===== src/rtl/shift_sequencer.sv =====
// shift_sequencer
//   Iterative 32-bit shift/rotate unit. An accepted start captures the operand,
//   the op and the shift amount. The unit then moves the working value one bit
//   per clock until the amount is used up, and pulses done for one cycle.
//   The final value stays on result until the next accepted start.
//
// Ports
//   clk      in   1   rising-edge clock
//   reset    in   1   synchronous, active-high
//   start    in   1   request, sampled only while idle
//   op       in   3   000 load, 001 SLL, 010 SRL, 011 SRA, 100 ROR, 101 ROL,
//                     110/111 load
//   data_in  in  32   operand
//   amount   in   5   shift count 0..31
//   result   out 32   working/final value (registered)
//   busy     out  1   high whenever not idle (registered)
//   done     out  1   one-cycle completion pulse (registered)
module shift_sequencer (
  input  logic        clk,
  input  logic        reset,
  input  logic        start,
  input  logic [2:0]  op,
  input  logic [31:0] data_in,
  input  logic [4:0]  amount,
  output logic [31:0] result,
  output logic        busy,
  output logic        done
);

  typedef enum logic [1:0] {IDLE, SHIFT, DONE} state_t;

  localparam logic [2:0] OP_SLL = 3'b001;
  localparam logic [2:0] OP_SRL = 3'b010;
  localparam logic [2:0] OP_SRA = 3'b011;
  localparam logic [2:0] OP_ROR = 3'b100;
  localparam logic [2:0] OP_ROL = 3'b101;

  state_t      state;
  logic [2:0]  op_q;
  logic [4:0]  count;
  logic [4:0]  start_count;
  logic [31:0] step;

  // Load and the unused encodings finish without shifting.
  always_comb begin
    start_count = 5'd0;
    if (op >= OP_SLL && op <= OP_ROL) start_count = amount;
  end

  // One 1-bit step of the captured op.
  always_comb begin
    step = result;
    case (op_q)
      OP_SLL:  step = {result[30:0], 1'b0};
      OP_SRL:  step = {1'b0, result[31:1]};
      OP_SRA:  step = {result[31], result[31:1]};
      OP_ROR:  step = {result[0], result[31:1]};
      OP_ROL:  step = {result[30:0], result[31]};
      default: step = result;
    endcase
  end

  // busy and done are registered next to the state. They are set to the
  // values that match the state being entered, so they behave exactly like
  // decodes of the state register.
  always_ff @(posedge clk) begin
    if (reset) begin
      state  <= IDLE;
      op_q   <= 3'd0;
      count  <= 5'd0;
      result <= 32'd0;
      busy   <= 1'b0;
      done   <= 1'b0;
    end else begin
      case (state)
        IDLE: begin
          if (start) begin
            result <= data_in;
            op_q   <= op;
            count  <= start_count;
            busy   <= 1'b1;
            if (start_count != 5'd0) begin
              state <= SHIFT;
              done  <= 1'b0;
            end else begin
              state <= DONE;
              done  <= 1'b1;
            end
          end
        end
        SHIFT: begin
          result <= step;
          count  <= count - 5'd1;
          if (count == 5'd1) begin
            state <= DONE;
            done  <= 1'b1;
          end
        end
        DONE: begin
          state <= IDLE;
          busy  <= 1'b0;
          done  <= 1'b0;
        end
        default: begin
          state <= IDLE;
          busy  <= 1'b0;
          done  <= 1'b0;
        end
      endcase
    end
  end

endmodule


===== config.mk =====
export PLATFORM = ihp-sg13g2
export DESIGN_NAME = shift_sequencer
export DESIGN_NICKNAME = d
export VERILOG_FILES = /design/src/rtl/shift_sequencer.sv
export SDC_FILE = /design/constraint.sdc
export NUM_CORES = 1
export LEC_CHECK = 0
export ABC_CLOCK_PERIOD_IN_PS = 950
export BUFFER_PORTS_ARGS = -buffer_cell sg13g2_buf_2
export CORE_MARGIN = 18
export CORE_UTILIZATION = 51
export DETAILED_ROUTE_END_ITERATION = 12
export PLACE_DENSITY = 0.77
export SLEW_MARGIN = 20
export SYNTH_ARGS = -nofsm -noshare
export SYNTH_HDL_FRONTEND = slang
export SYNTH_SLANG_ARGS = --single-unit

===== constraint.sdc =====
create_clock -name clk -period 0.95 [get_ports clk]
set_input_delay 0.19 -clock clk [delete_from_list [all_inputs] [get_ports clk]]
set_output_delay 0.19 -clock clk [all_outputs]
set_load 0.02 [all_outputs]

Word level (Yosys, flattened, before mapping):

Index checks and enable logic that the tools add are counted.
Widths: inputs -> output; s select.

* $add $sub $neg: 1
* equality and inequality tests: 12
* muxes and demuxes: 16
* reductions and logical operators: 10
* order comparisons: 2
* bitwise operators: 1

Operators by type and width (number)
* $pmux 32 s5: 1
* $pmux 32 s2: 1
* $mux 32: 1
* $mux 5: 2
* $pmux 5 s2: 1
* $reduce_and 2->1: 4
* $eq 3x2->1 const B: 2
* $eq 3x3->1 const B: 2
* $mux 2: 3
* $ne 2x2->1 const B: 3
* $ne 6x1->1 const B: 1
* $eq 5x1->1 const B: 1
* $ne 5x1->1 const B: 1
* $reduce_bool 5->1: 1
* $sub 5x1->5 const B: 1
* $mux 1: 4
* $pmux 1 s2: 2
* $pmux 2 s2: 1
* $reduce_and 4->1: 1
* $eq 3x1->1 const B: 1
* $ge 3x1->1 const B: 1
* $le 3x3->1 const B: 1
* $reduce_and 3->1: 1
* $eq 2x1->1 const B: 1
* 4 further kinds: 4

* register bits after elaboration: 44
* logic and storage cells: 49
* output and inout port bits: 34
* input bits: 43

Longest topological paths before layout:

Gate-level depths: netlist of run 1.

* depth in word-level cells: 7
* depth in mapped cells: 7
* mapped depth without buffers: 4

Worst setup path before layout of run 1:

Ideal clock, no wire load.

* path type: reg2reg
* start point: reg done (netlist name)
* end point: reg result[0]
* required time: 0.822 ns
* buffers on the path: 2
* setup time: 0.128 ns
* stages on the path, launching flop included: 7
* arrival: 0.894 ns
* clock period less this slack: 1.022 ns
* path slack: -0.072 ns
* path through: dfrbpq_1 > nand2b_1 > a21oi_2 > buf_8 > buf_16 > or4_1 > o21ai_1

RTL lines
* end signal: assignment: RTL line 78 `result <= data_in;`
* end signal: assignment: RTL line 92 `result <= step;`
* end: declaration: RTL line 25 `output logic [31:0] result,`

Worst setup path in the final report of run 1:

* start point: reg state[0]
* end point: reg result[18]

* word-level cells in the longest chain between the ends: 3
* elaborated cells on any way between the ends: 7
* classes of those cells: eq/ne (3); mux (1); reduce/logical (3)

Ends and longest elaborated chain
* start: declaration: RTL line 38 `state_t state;`
* start signal: assignment: RTL line 68 `state <= IDLE;`
* start signal: assignment: RTL line 83 `state <= SHIFT;`
* start signal: assignment: RTL line 86 `state <= DONE;`
* $eq 2x1->1 / $logic_not 2->1 (equally long branches): RTL line 75 `case (state)`
* $ne 6x1->1 (no line), or another cell as far along
* $reduce_and 3->1 (no line)

Several ways; a longest one is shown, not always the timed one.
A chain may end at the register's enable or synchronous reset.

==> results of run 1 <==
synth_stat cells:
library cell / instances
a21o_1: 1
a21oi_1: 18
a21oi_2: 1
a221oi_1: 3
a22oi_1: 3
and2_1: 5
buf_1: 10
buf_16: 3
buf_2: 9
buf_4: 6
buf_8: 7
dfrbpq_1: 43
inv_1: 3
mux2_1: 34
nand2_1: 9
nand2_2: 1
nand2b_1: 4
nand3_1: 3
nand3b_1: 1
nor2_1: 68
nor2_2: 1
nor2b_1: 38
nor2b_2: 1
nor3_1: 2
nor4_1: 7
o21ai_1: 63
or2_2: 1
or3_1: 1
or4_1: 31
tiehi: 1
cell families after synthesis:
family                 share of synthesized area, %
AO/OA/AOI/OAI                                  14.6
AND/OR/NAND/NOR                                28.3
multiplexers                                   10.7
other                                         0.126
flip-flops                                     36.6
buffers and inverters                          9.71
registers in the layout, indices dropped and copies added, names as in the netlist:
signal and cells:
busy 1, count 5, done 1, op_q 3, result 32, state 1
worst max-delay path by stage:
stage | cells past startpoint | from | slack, ns | endpoint
after floorplan | 6 | done | -0.006 | result[20]
after global routing | 7 | state[0] | -0.21 | result[18]
after detailed placement | 6 | op_q[1] | -0.12 | result[18]
after CTS | 7 | op_q[1] | -0.11 | result[29]
final | 7 | state[0] | -0.16 | result[18]
after global placement | 6 | op_q[1] | -0.10 | result[29]
through the flow:
step	worst slack, ns	std cells
after CTS	-0.107	584
after floorplan	-0.00635	420
final	-0.162	591
after global routing	-0.206	591
after global placement	-0.104	545
after detailed placement	-0.122	546
layout make-up:
type	instances	area [um^2]	share of cell area (%)
clock buffer	11	145	1.80
clock inverter	5	27.2	0.338
inverter	3	16.3	0.203
multi-input combinational	296	3150	39.0
sequential	43	2120	26.2
tie	43	312	3.87
timing repair buffer	190	2300	28.5
critical path: cells and delay by family (launching register included):
family,cells,cell delay [ns]
compound gates,1,0.12
simple gates,3,0.37
flops,1,0.21
buf+inv,3,0.28
routing by layer:
layer	up-vias	wire (um)	track usage (%)
Metal1	1748	-	-
Metal2	1492	7470	25.0
Metal3	111	5520	13.2
Metal4	0	604	0.231
Metal5	-	0	0
repair_timing:
action                                  CTS  global route
setup buffers                            24             9
pin swaps                                52            35
endpoints found under the setup margin   39            43
resized for setup                        45            22
power by group through the flow:
stage | Combinational, mW | Sequential, mW | Clock, mW
5_1_grt | 2.03 | 2.90 | 0.936
3_3_place_gp | 1.49 | 2.90 | 0
3_5_place_dp | 1.53 | 2.91 | 0
4_1_cts | 1.77 | 2.87 | 0.864
2_1_floorplan | 0.938 | 2.99 | 0
6_report | 1.88 | 2.88 | 0.842
==> impl_summary.md, run 1 <==
Clocking
The number of hold buffers added after CTS was 0. The clock tree root buffer cell is buf_4. The clock reaches the later pin of the worst-skew pair after between 0.2 and 0.25 ns. The CTS clock-pin slew for the worst setup and hold paths is roughly 0.040 ns. The CTS tree is built. The number of buffers inserted during clock tree synthesis is 9. The H-tree generated during clock tree synthesis spans 3 levels.

Counting along the longest clock path gives a buffer depth of 2. The clock sink count is 43.

GRT
The first-pass GRT wire length is 21300 um. The initial antenna violation count came to 0. The largest net degree at the start of global routing is 9. Global routing consumed, over all layers together, 9.25% of the routing resources. The number of global-route vias before repair is about 3400.

The remaining global-route overflow is 0.

Yosys
The number of library cell types mapped by synthesis is 30. The number of flip-flops and latches in the synthesized netlist is 43. Averaged over all synthesized cells, the footprint is ~15 um^2. Synthesis handed over a netlist of approximately 380 instances. After synthesis, the largest area contributor takes up 36.6% of total cell area. The synthesis warning total is 1.

Sequential cells were found to cover a little over a third of the synthesized design area. The cell area after technology mapping is around 0.0058 mm^2. In the post-synthesis netlist, the biggest area contributors are dfrbpq_1 (37%), mux2_1 (11%), o21ai_1 (9.9%). Of all cell types, the one taking the most synthesized area is dfrbpq_1.

STA
The worst setup skew after layout is 0.00911 ns. The worst slack on hold paths is ~0.14 ns. The accumulated negative setup slack is -3.80 ns.

The final critical path takes up 117% of the cycle. The final-report hold violation count came to 0. The final critical-path required period is ~1.1 ns. The number of max-fanout violations in the final report is 0. Setup violations remaining at the end of the flow were counted as 34. For this run, the top clock speed supported by timing is approximately 900 MHz. The worst pin sits at a relative slew slack of between 80% and 90%. Setup repair after global routing could not meet its margin everywhere.

The max-slew violation count came to 0. In the post-route analysis, the smallest setup slack over all paths is -0.162 ns. The slew at the pin with the worst max-slew slack is around 0.26 ns.

Power and ir drop
The analysis attributes to cell leakage a power of between 200 and 250 nW. The register share of total power is between 50% and 60%. The cell internal power dissipation is 4.18 mW. In this run, the clock network consumes about 15% of the power. The analysis attributes to net switching a power of between 1 and 1.5 mW.

The share of total power consumed by net switching is roughly a quarter. The power density over cell area is about 700 mW/mm^2. The highest ir drop seen on vdd is 0.00527 V. The total power consumption of the routed design is approximately 5.6 mW.

Combinational logic burns about 34% of the power.

Floorplan
For this configuration, the core starts out at a cell density of 53.4%. The number of well taps is 0. 77 I/O pins were placed. The horizontal die dimension is roughly 140 um. The floorplan step set the die height to around 140 um.

The core outline area is about 0.011 mm^2. The die covers about 0.020 mm^2. The row count is 27.

Layout
After the last flow step, the layout net total stands at around 630. The top cell types in the final layout, fill and taps aside, are buf_2 (92), nor2_1 (63), o21ai_1 (63). The post-layout utilization of the core is 74.8%.

The synthesis-to-finish area growth is 40.1%. Fill cells in the final layout number approximately 480. Of the cells placed in the final design, the portion with a size suffix greater than 1 is 28.3%.

The number of antenna repair diodes is 0. After routing the design area is just over 0.008 mm^2. The most common library cell in the layout ignoring fill and taps is buf_2.

Routing
The routed layout has ~3400 vias. For this run, design rule violations remaining after detail routing come to 0. The first-pass iteration count of the detailed router is 4. In this run, the number of DRC markers left after iteration 0 of detailed routing was 350. The via count normalized by instance count is 5.67. The routed design has roughly 14000 um of wire. Dividing the detail-routed wire length by the instance count gives 23.0 um. The detail route stage leaves a number of antenna-violating nets equal to 0.

Worst setup path
The slowest stage of the critical path is the dfrbpq_2 cell. The most prevalent standard cell on the critical path is buf_8. The worst endpoint data arrival time is approximately 1.2 ns. The worst setup path is captured at a register. The critical setup path kind is reg2reg. The slack of the worst reg-to-reg path is -0.16 ns. The maximum fanout encountered on the critical timing path is 7. The startpoint identified for the worst register-to-register timing path is state[0]. The largest stage delay on the critical path is about 0.21 ns. Walking the worst path, the cells encountered are buf_2 > or2_2 > nand2_2 > buf_8 > buf_8 > or4_1 > o21ai_1. The critical path data required time is around 1.0 ns. The worst setup path is launched from a register. The cell depth of the worst flop-to-flop path is 7. The destination of the worst register-to-register timing path is result[18].

Worst hold path
Counting instances, the worst hold path has a depth of 3. The critical hold path startpoint is op[0]. For hold timing, the worst endpoint is op_q[0]. The path class of the tightest hold or removal check is in2reg.

Placement
The placed wire-length estimate after detailed placement is between 9000 and 10000 um. In this run the cell area measured after placement is between 0.007 and 0.008 mm^2. Routability-driven placement finished with a final weighted congestion of ~0.54.

The count of buffers inserted at the top-level ports is 76.

Run
The number of maximum-capacitance constraint violations is 0.

Status
The final reports fail on negative setup slack. The flow ran to the end, but the final reports show violations.
Power figures use the tool's default switching activity.
==> run 2, diff against run 1 <==
ABC_CLOCK_PERIOD_IN_PS = 1000   (was 950)
BUFFER_PORTS_ARGS = not set   (was -buffer_cell sg13g2_buf_2)
CORE_UTILIZATION = 58   (was 51)
DONT_BUFFER_PORTS = 1   (was not set)
clock period = 1 ns   (was 0.95 ns; I/O delays follow)
==> run 2 against run 1 <==
Against the previous run: the flow still finishes with violations (negative setup slack); count of clock-buffer cells in the layout fell by 2; hold slack got worse by 0.11 ns; via count fell by 11%; sequential share of layout area rose by 4.4 points; clock power fell by 8.0%; critical path type unchanged; highest routed layer is now Metal5.
==> impl_summary.md, run 2 (synthesis results as in run 1) <==
Power and ir drop
The reported leakage power is 226 nW (-5.1%). The power density over cell area is 716 mW/mm^2 (+3.0%). The total power consumption of the routed design was 4.95 mW (-12%).

The highest ir drop seen on vdd is 0.00436 V (-17%).

Layout
The share of layout cells above drive strength 1 is 15.5% (-13 points). The count of non-filler cells in the finished layout is 477 (-19%). In the layout the commonest cells are nor2_1 (68), o21ai_1 (63), tiehi (43). More flip-flops sit in one register than any other, and that register is result. The number of antenna repair diodes is 0 (unchanged).

Relative to the synthesized area, the layout overhead comes to 20.1%. In the final layout, the registers with the most flip-flops are result (32), count (5), op_q (3). The number of flip-flops under the largest register name came to 32 (unchanged). The final net count is 517 (-18%).

The most common library cell in the layout ignoring fill and taps is nor2_1.

Clocking
The CTS clock-pin slew for the worst setup and hold paths is 0.05 ns (about the same). The cts-stage hold buffer count is 0 (unchanged). The level count of the clock H-tree is 3 (unchanged). The number of buffers inserted during clock tree synthesis is 9 (unchanged). The maximum clock path buffer count is 2 (unchanged).

The later-pin clock latency in the skew report is 0.23 ns (about the same). The clock sink count was 43 (unchanged). TritonCTS built the clock tree. Clock tree synthesis selected as its root buffer the cell buf_4.

STA
The worst setup skew after layout was 0.00411 ns (-0.00500 ns). The maximum operating frequency is 931 MHz (+3.5%). The final-report hold violation count was 0 (unchanged).

Setup repair after global routing could not meet its margin everywhere. The number of max-fanout violations in the final report was 0 (unchanged). The final critical-path required period is 1.07 ns (-0.0379 ns). The slew at the pin with the worst max-slew slack is 0.187 ns (-0.0760 ns). The number of failing setup endpoints in the final timing report is 30 (-12%). The max-slew violation count is 0 (unchanged). The smallest setup slack after layout is -0.0736 ns (+0.0879 ns). The worst relative slew slack is 92.6% (+3.0 points).

The share of the cycle needed by the critical path after routing came to 107% (-9.6 points).

Floorplan
The core outline area is 0.00977 mm^2 (-9.4%). The row count is 26 (-3.7%). The initial core utilization is 58.9% (+5.5 points). The I/O pin total is 77 (unchanged). The area enclosed by the die boundary was 0.0184 mm^2 (-9.1%). The number of well taps is 0 (unchanged). The die span in y is 136 um (-4.7%). The horizontal die dimension is 136 um (-4.7%).

Routing
The number of DRC violations after detailed-routing iteration 0 came to 315 (-10%). The number of nets with antenna violations after detailed routing came to 0 (unchanged). The total Metal3 wirelength after detailed routing is 5010 um (-9.2%). The DRC violations left is 0 (unchanged). The routed wire length is 12400 um (-8.9%). The routed wirelength normalized by instance count is 26.0 um (+13%). The Metal2 routed wirelength after detailed routing is 6790 um (-9.2%). The first-pass iteration count of the detailed router is 4 (unchanged). The total length of routed Metal4 wires is 581 um (-3.8%). The via count normalized by instance count came to 6.25 (+10%). The overall via count from detail_route was 2983 (-11%).

Worst setup path
The slowest stage of the critical path belongs to the cell dfrbpq_2. The origin of the worst setup path is op_q[2]. The signal on the critical path passes through buf_8 > nor2b_2 > a21oi_2 > buf_8 > buf_16 > mux2_1 > o21ai_1. By instance count, the cell type seen most on the critical path is buf_8.

The cell depth of the worst flop-to-flop path is 7 (unchanged). The element type at the critical path start is a register. The kind of cell with the highest combined delay along the critical path is buffers and inverters. The worst register-to-register path begins at op_q[2]. The slack of the worst reg-to-reg path came to -0.07 ns (+0.09 ns). The critical setup path kind is reg2reg.

The endpoint of the most critical setup path is result[1]. The worst endpoint data arrival time is 1.17 ns (-0.03 ns). The critical path buffer and inverter count is 3 (unchanged). The largest stage delay on the critical path is 0.22 ns (about the same). The kind of end point of the critical path is a register. The cell count along the critical path was 7 (unchanged). The maximum fanout encountered on the critical timing path is 5 (-2).

The worst register-to-register path ends at result[1]. The critical path data required time is 1.10 ns (+0.06 ns).

Status
The final reports fail on negative setup slack. The flow ran to the end, but the final reports show violations.

GRT
The remaining global-route overflow is 0 (unchanged). The number of global-route vias before repair came to 2839 (-16%). The first-pass GRT wire length came to 18900 um (-11%). The total routing resource utilization after global routing came to 9.27% (+0.014 points).

The largest net degree at the start of global routing is 76 (+67). The initial antenna violation count is 0 (unchanged).

Placement
The count of placed standard cells including taps was 451 (-17%). The routability-driven placement congestion ratio came to 0.518 (-3.5%). The placed wire-length estimate after detailed placement came to 9040 um (-9.3%). The count of buffers inserted at the top-level ports is 0 (-100%).

Worst hold path
In this run the worst hold path is classified as in2reg.

Run
The number of maximum-capacitance constraint violations is 0 (unchanged).
-- run 2: layout make-up --
class / count / area, um^2
multi-input cells: 296 / 3110
flip-flops and latches: 43 / 2120
fillers: 480 / 2850
tie cells: 43 / 312
clock inverters: 5 / 27.2
inverters: 3 / 16.3
clock buffers: 9 / 131
repair buffers: 78 / 1200
-- run 2: timing repair --
action / CTS / global route
gates resized for setup: 23 / 16
pin swaps: 22 / 29
endpoints found under the hold margin: 0 / 0
setup buffers: 9 / 3
endpoints found under the setup margin: 31 / 36
cloned: 0 / 0
-- run 2: metal layers --
layer	GRT usage (%)	part of all wire, %	vias to the layer above
Metal1	-	-	1514
Metal2	25.3	55	1362
Metal3	13.2	40	105
Metal4	0.0775	4.7	2
Metal5	0	0.13	-
-- run 2: worst register-to-register path, stage by stage (launching register included) --
cell	delay [ns]
dfrbpq_2	0.22
buf_8	0.08
nor2b_2	0.04
a21oi_2	0.13
buf_8	0.13
buf_16	0.08
mux2_1	0.16
o21ai_1	0.10
-- run 2: worst min-delay path by stage --
stage / from / to / slack, ns / depth (start not counted)
after detailed placement: reset / op_q[2] / 0.30 / 1
after CTS: reset / busy / 0.05 / 1
after floorplan: count[4] / count[4] / 0.29 / 2
after global routing: reset / busy / 0.04 / 1
final: reset / busy / 0.03 / 1
after global placement: reset / busy / 0.30 / 1
-- run 2: where the power goes --
| part | internal [mW] | switching, mW |
|---|---|---|
| Combinational | 0.759 | 0.567 |
| Clock | 0.347 | 0.428 |
| Sequential | 2.61 | 0.236 |
-- run 2: per-stage QoR --
step / setup TNS (ns) / hold slack, ns / util (%) / setup slack, ns / area (um^2)
floorplan: 0 / 0.292 / - / 0.00329 / 6060
global placement: -0.457 / 0.301 / 65.0 / -0.0357 / 6350
detailed placement: -1.45 / 0.301 / 65.0 / -0.0896 / 6350
CTS: -0.199 / 0.0480 / 69.4 / -0.0247 / 6770
global route: -2.95 / 0.0387 / 70.8 / -0.128 / 6910
finish: -1.32 / 0.0274 / 70.8 / -0.0736 / 6910
==> run 3, diff against run 2 <==
ABC_CLOCK_PERIOD_IN_PS = 1150   (was 1000)
CORE_UTILIZATION = 60   (was 58)
PLACE_DENSITY = 0.76   (was 0.77)
clock period = 1.15 ns   (was 1 ns; I/O delays follow)
==> run 3 against run 2 <==
Against the previous run: the run now ends clean; die area down 2.5%; count of clock-buffer cells in the layout unchanged; design area down 8.1%; wire length down 7.7%; power down 18%; clock power down 16%; core utilization down 1.8 points; global-route usage down 0.16 points; combinational power down 31%; worst setup slack better by 0.13 ns; cell count down 2.7%; register-to-register slack better by 0.13 ns; critical path type unchanged; critical endpoint is now result[8].
==> impl_summary.md, run 3 (synthesis results as in run 1) <==
Power and ir drop
The highest ir drop seen on vdd is 0.00560 V (+29%). The reported leakage power is 210 nW (-6.9%). The power density over cell area is 639 mW/mm^2 (-11%).

Floorplan
The number of well taps is 0 (unchanged). The row count is 25 (-3.8%). The initial core utilization is 62.5% (+3.6 points). The core outline area is 0.00921 mm^2 (-5.7%). The die span in y is 134 um (-1.2%).

The I/O pin total is 77 (unchanged). The horizontal die dimension is 134 um (-1.2%). The area enclosed by the die boundary is 0.0179 mm^2 (-2.5%).

Clocking
The CTS clock-pin slew for the worst setup and hold paths is 0.04 ns (about the same). The clock tree root buffer cell is buf_4. The level count of the clock H-tree is 3 (unchanged). The later-pin clock latency in the skew report was 0.23 ns (about the same).

The cts-stage hold buffer count is 0 (unchanged). The clock sink count is 43 (unchanged). The number of buffers inserted during clock tree synthesis is 9 (unchanged).

The maximum clock path buffer count is 2 (unchanged). The CTS tree is built.

Layout
The register with the most flip-flops in the final layout is result. The area used by sequential logic in the layout is 0.00211 mm^2 (about the same). The number of flip-flops under the largest register name is 32 (unchanged). Compared with the post-synthesis result, the final layout area differs by 10.3%. The area of all placed cells without fillers is 0.00635 mm^2 (-8.1%). The largest registers in the layout are result (32), count (5), op_q (3). The post-layout utilization of the core was 69.0% (-1.8 points). The final net count is 504 (-2.5%).

The multi-input combinational cell area was 0.00309 mm^2 (-0.58%). The fill cell total of the finished layout is 465 (-3.1%). The share of layout cells above drive strength 1 is 10.3% (-5.2 points). Leaving out fill and tap cells, the most frequent cells in the layout are nor2_1 (68), o21ai_1 (63), tiehi (43).

The number of antenna repair diodes came to 0 (unchanged). The library cell used most frequently in the layout, excluding fill and tap cells, is nor2_1.

Worst setup path
In this run the critical register-to-register path is captured at result[8]. The kind of end point of the critical path is a register. The maximum fanout encountered on the critical timing path is 8 (+3). The critical path data required time is 1.25 ns (+0.15 ns). The worst endpoint data arrival time is 1.19 ns (+0.02 ns). The critical path is of the reg2reg type. The element type at the critical path start is a register. The origin of the critical flop-to-flop path is op_q[0].

The slack of the worst reg-to-reg path is 0.05 ns (+0.13 ns). The cell depth of the worst flop-to-flop path is 6 (-1).

Status
The flow ran to the end, and the final reports show no timing, DRC or antenna violations.

Run
The number of maximum-capacitance constraint violations is 0 (unchanged).

STA
The worst relative slew slack is 91.7% (-0.87 points). The slew at the pin with the worst max-slew slack is 0.208 ns (+0.0218 ns). The final-report hold violation count is 0 (unchanged). The number of failing setup endpoints in the final timing report is 0 (-100%). The final critical-path required period came to 1.10 ns (+0.0230 ns). The share of the cycle needed by the critical path after routing came to 95.4% (-12 points). The number of max-fanout violations in the final report is 0 (unchanged). The max-slew violation count came to 0 (unchanged). The worst setup skew after layout came to 0.00237 ns (-0.00174 ns).

The maximum operating frequency was 912 MHz (-2.1%).

GRT
The remaining global-route overflow is 0 (unchanged). The number of global-route vias before repair is 2812 (-0.95%). The first-pass GRT wire length was 18300 um (-3.6%). The total routing resource utilization after global routing is 9.11% (-0.16 points). The largest net degree at the start of global routing came to 76 (unchanged). The initial antenna violation count is 0 (unchanged).

Routing
The via count normalized by instance count was 6.11 (-2.3%). The Metal2 routed wirelength after detailed routing is 6040 um (-11%). The DRC violations left came to 0 (unchanged). The overall via count from detail_route came to 2836 (-4.9%). The routed wirelength normalized by instance count was 24.7 um (-5.1%). The total length of routed Metal4 wires is 456 um (-22%). The routed wire length is 11400 um (-7.7%). The number of nets with antenna violations after detailed routing came to 0 (unchanged).

The number of DRC violations after detailed-routing iteration 0 was 232 (-26%). The total Metal3 wirelength after detailed routing came to 4950 um (-1.3%). The first-pass iteration count of the detailed router came to 4 (unchanged).

Worst hold path
The instance count along the most critical hold path is 1 (unchanged). In this run the most critical hold path is launched from reset. The worst hold path terminates at op_q[0]. The worst hold path belongs to the class in2reg.

Placement
The placed wire-length estimate after detailed placement is 8780 um (-2.8%). The instance area after placement came to 0.00611 mm^2 (-3.9%). The routability-driven placement congestion ratio is 0.498 (-3.9%). The count of buffers inserted at the top-level ports is 0 (unchanged).
==> run 3: cell types whose count changed in the layout (fill, tap and decap cells not counted), moves of 2 or more <==
cell     before  now
buf_8        21    8
nand2_1       7    9
buf_16        6    0
buf_1        29   36
nand2_2       3    1
==> run 3: where the power goes <==
part	total [mW]	internal (mW)	switching [mW]
sequential	2.49	2.27	0.215
combinational	0.918	0.484	0.434
clock	0.653	0.301	0.352
total	4.06	3.06	1.00
==> run 3: cell type report <==
type                       count  share of cell area [%]
clock buffer                   9                    2.06
clock inverter                 5                   0.429
inverter                       3                   0.257
multi-input combinational    296                    48.6
sequential                    43                    33.3
tie                           43                    4.91
timing repair buffer          65                    10.4
==> run 3: what timing repair did <==
action | in CTS | in global routing
setup buffers | 2 | 4
resized for setup | 1 | 12
endpoints found under the setup margin | 10 | 30
==> run 3: worst max-delay path by stage <==
| stage | from | endpoint | depth (start not counted) |
|---|---|---|---|
| after global routing | op_q[2] | result[8] | 7 |
| after CTS | state[0] | result[19] | 6 |
| final | op_q[0] | result[8] | 6 |
| after global placement | start | result[4] | 6 |
| after detailed placement | start | result[8] | 7 |
| after floorplan | done | result[0] | 6 |
==> run 3: stage by stage <==
step	std cells	hold WS, ns	total power [mW]	setup slack, ns	TNS (ns)
after floorplan	420	0.292	3.23	0.128	0
after global placement	442	0.310	3.37	0.0391	0
after detailed placement	444	0.322	3.40	-0.0906	-0.575
after CTS	460	0.0746	4.06	0.0139	0
after global routing	464	0.0652	4.27	-0.00556	-0.00902
final	464	0.0700	4.06	0.0533	0
==> run 3: worst max-delay path: stages (launching register included) <==
cell and delay (ns):
dfrbpq_2 0.22, or3_1 0.13, a21oi_2 0.09, buf_4 0.11, buf_1 0.10, or4_1 0.22
o21ai_1 0.09
==> run 3: metal layers <==
metal / part of all wire [%] / GRT usage, %
Metal4: 4.0 / 0
Metal5: 0 / 0
Metal3: 43 / 13.3
Metal2: 53 / 24.6
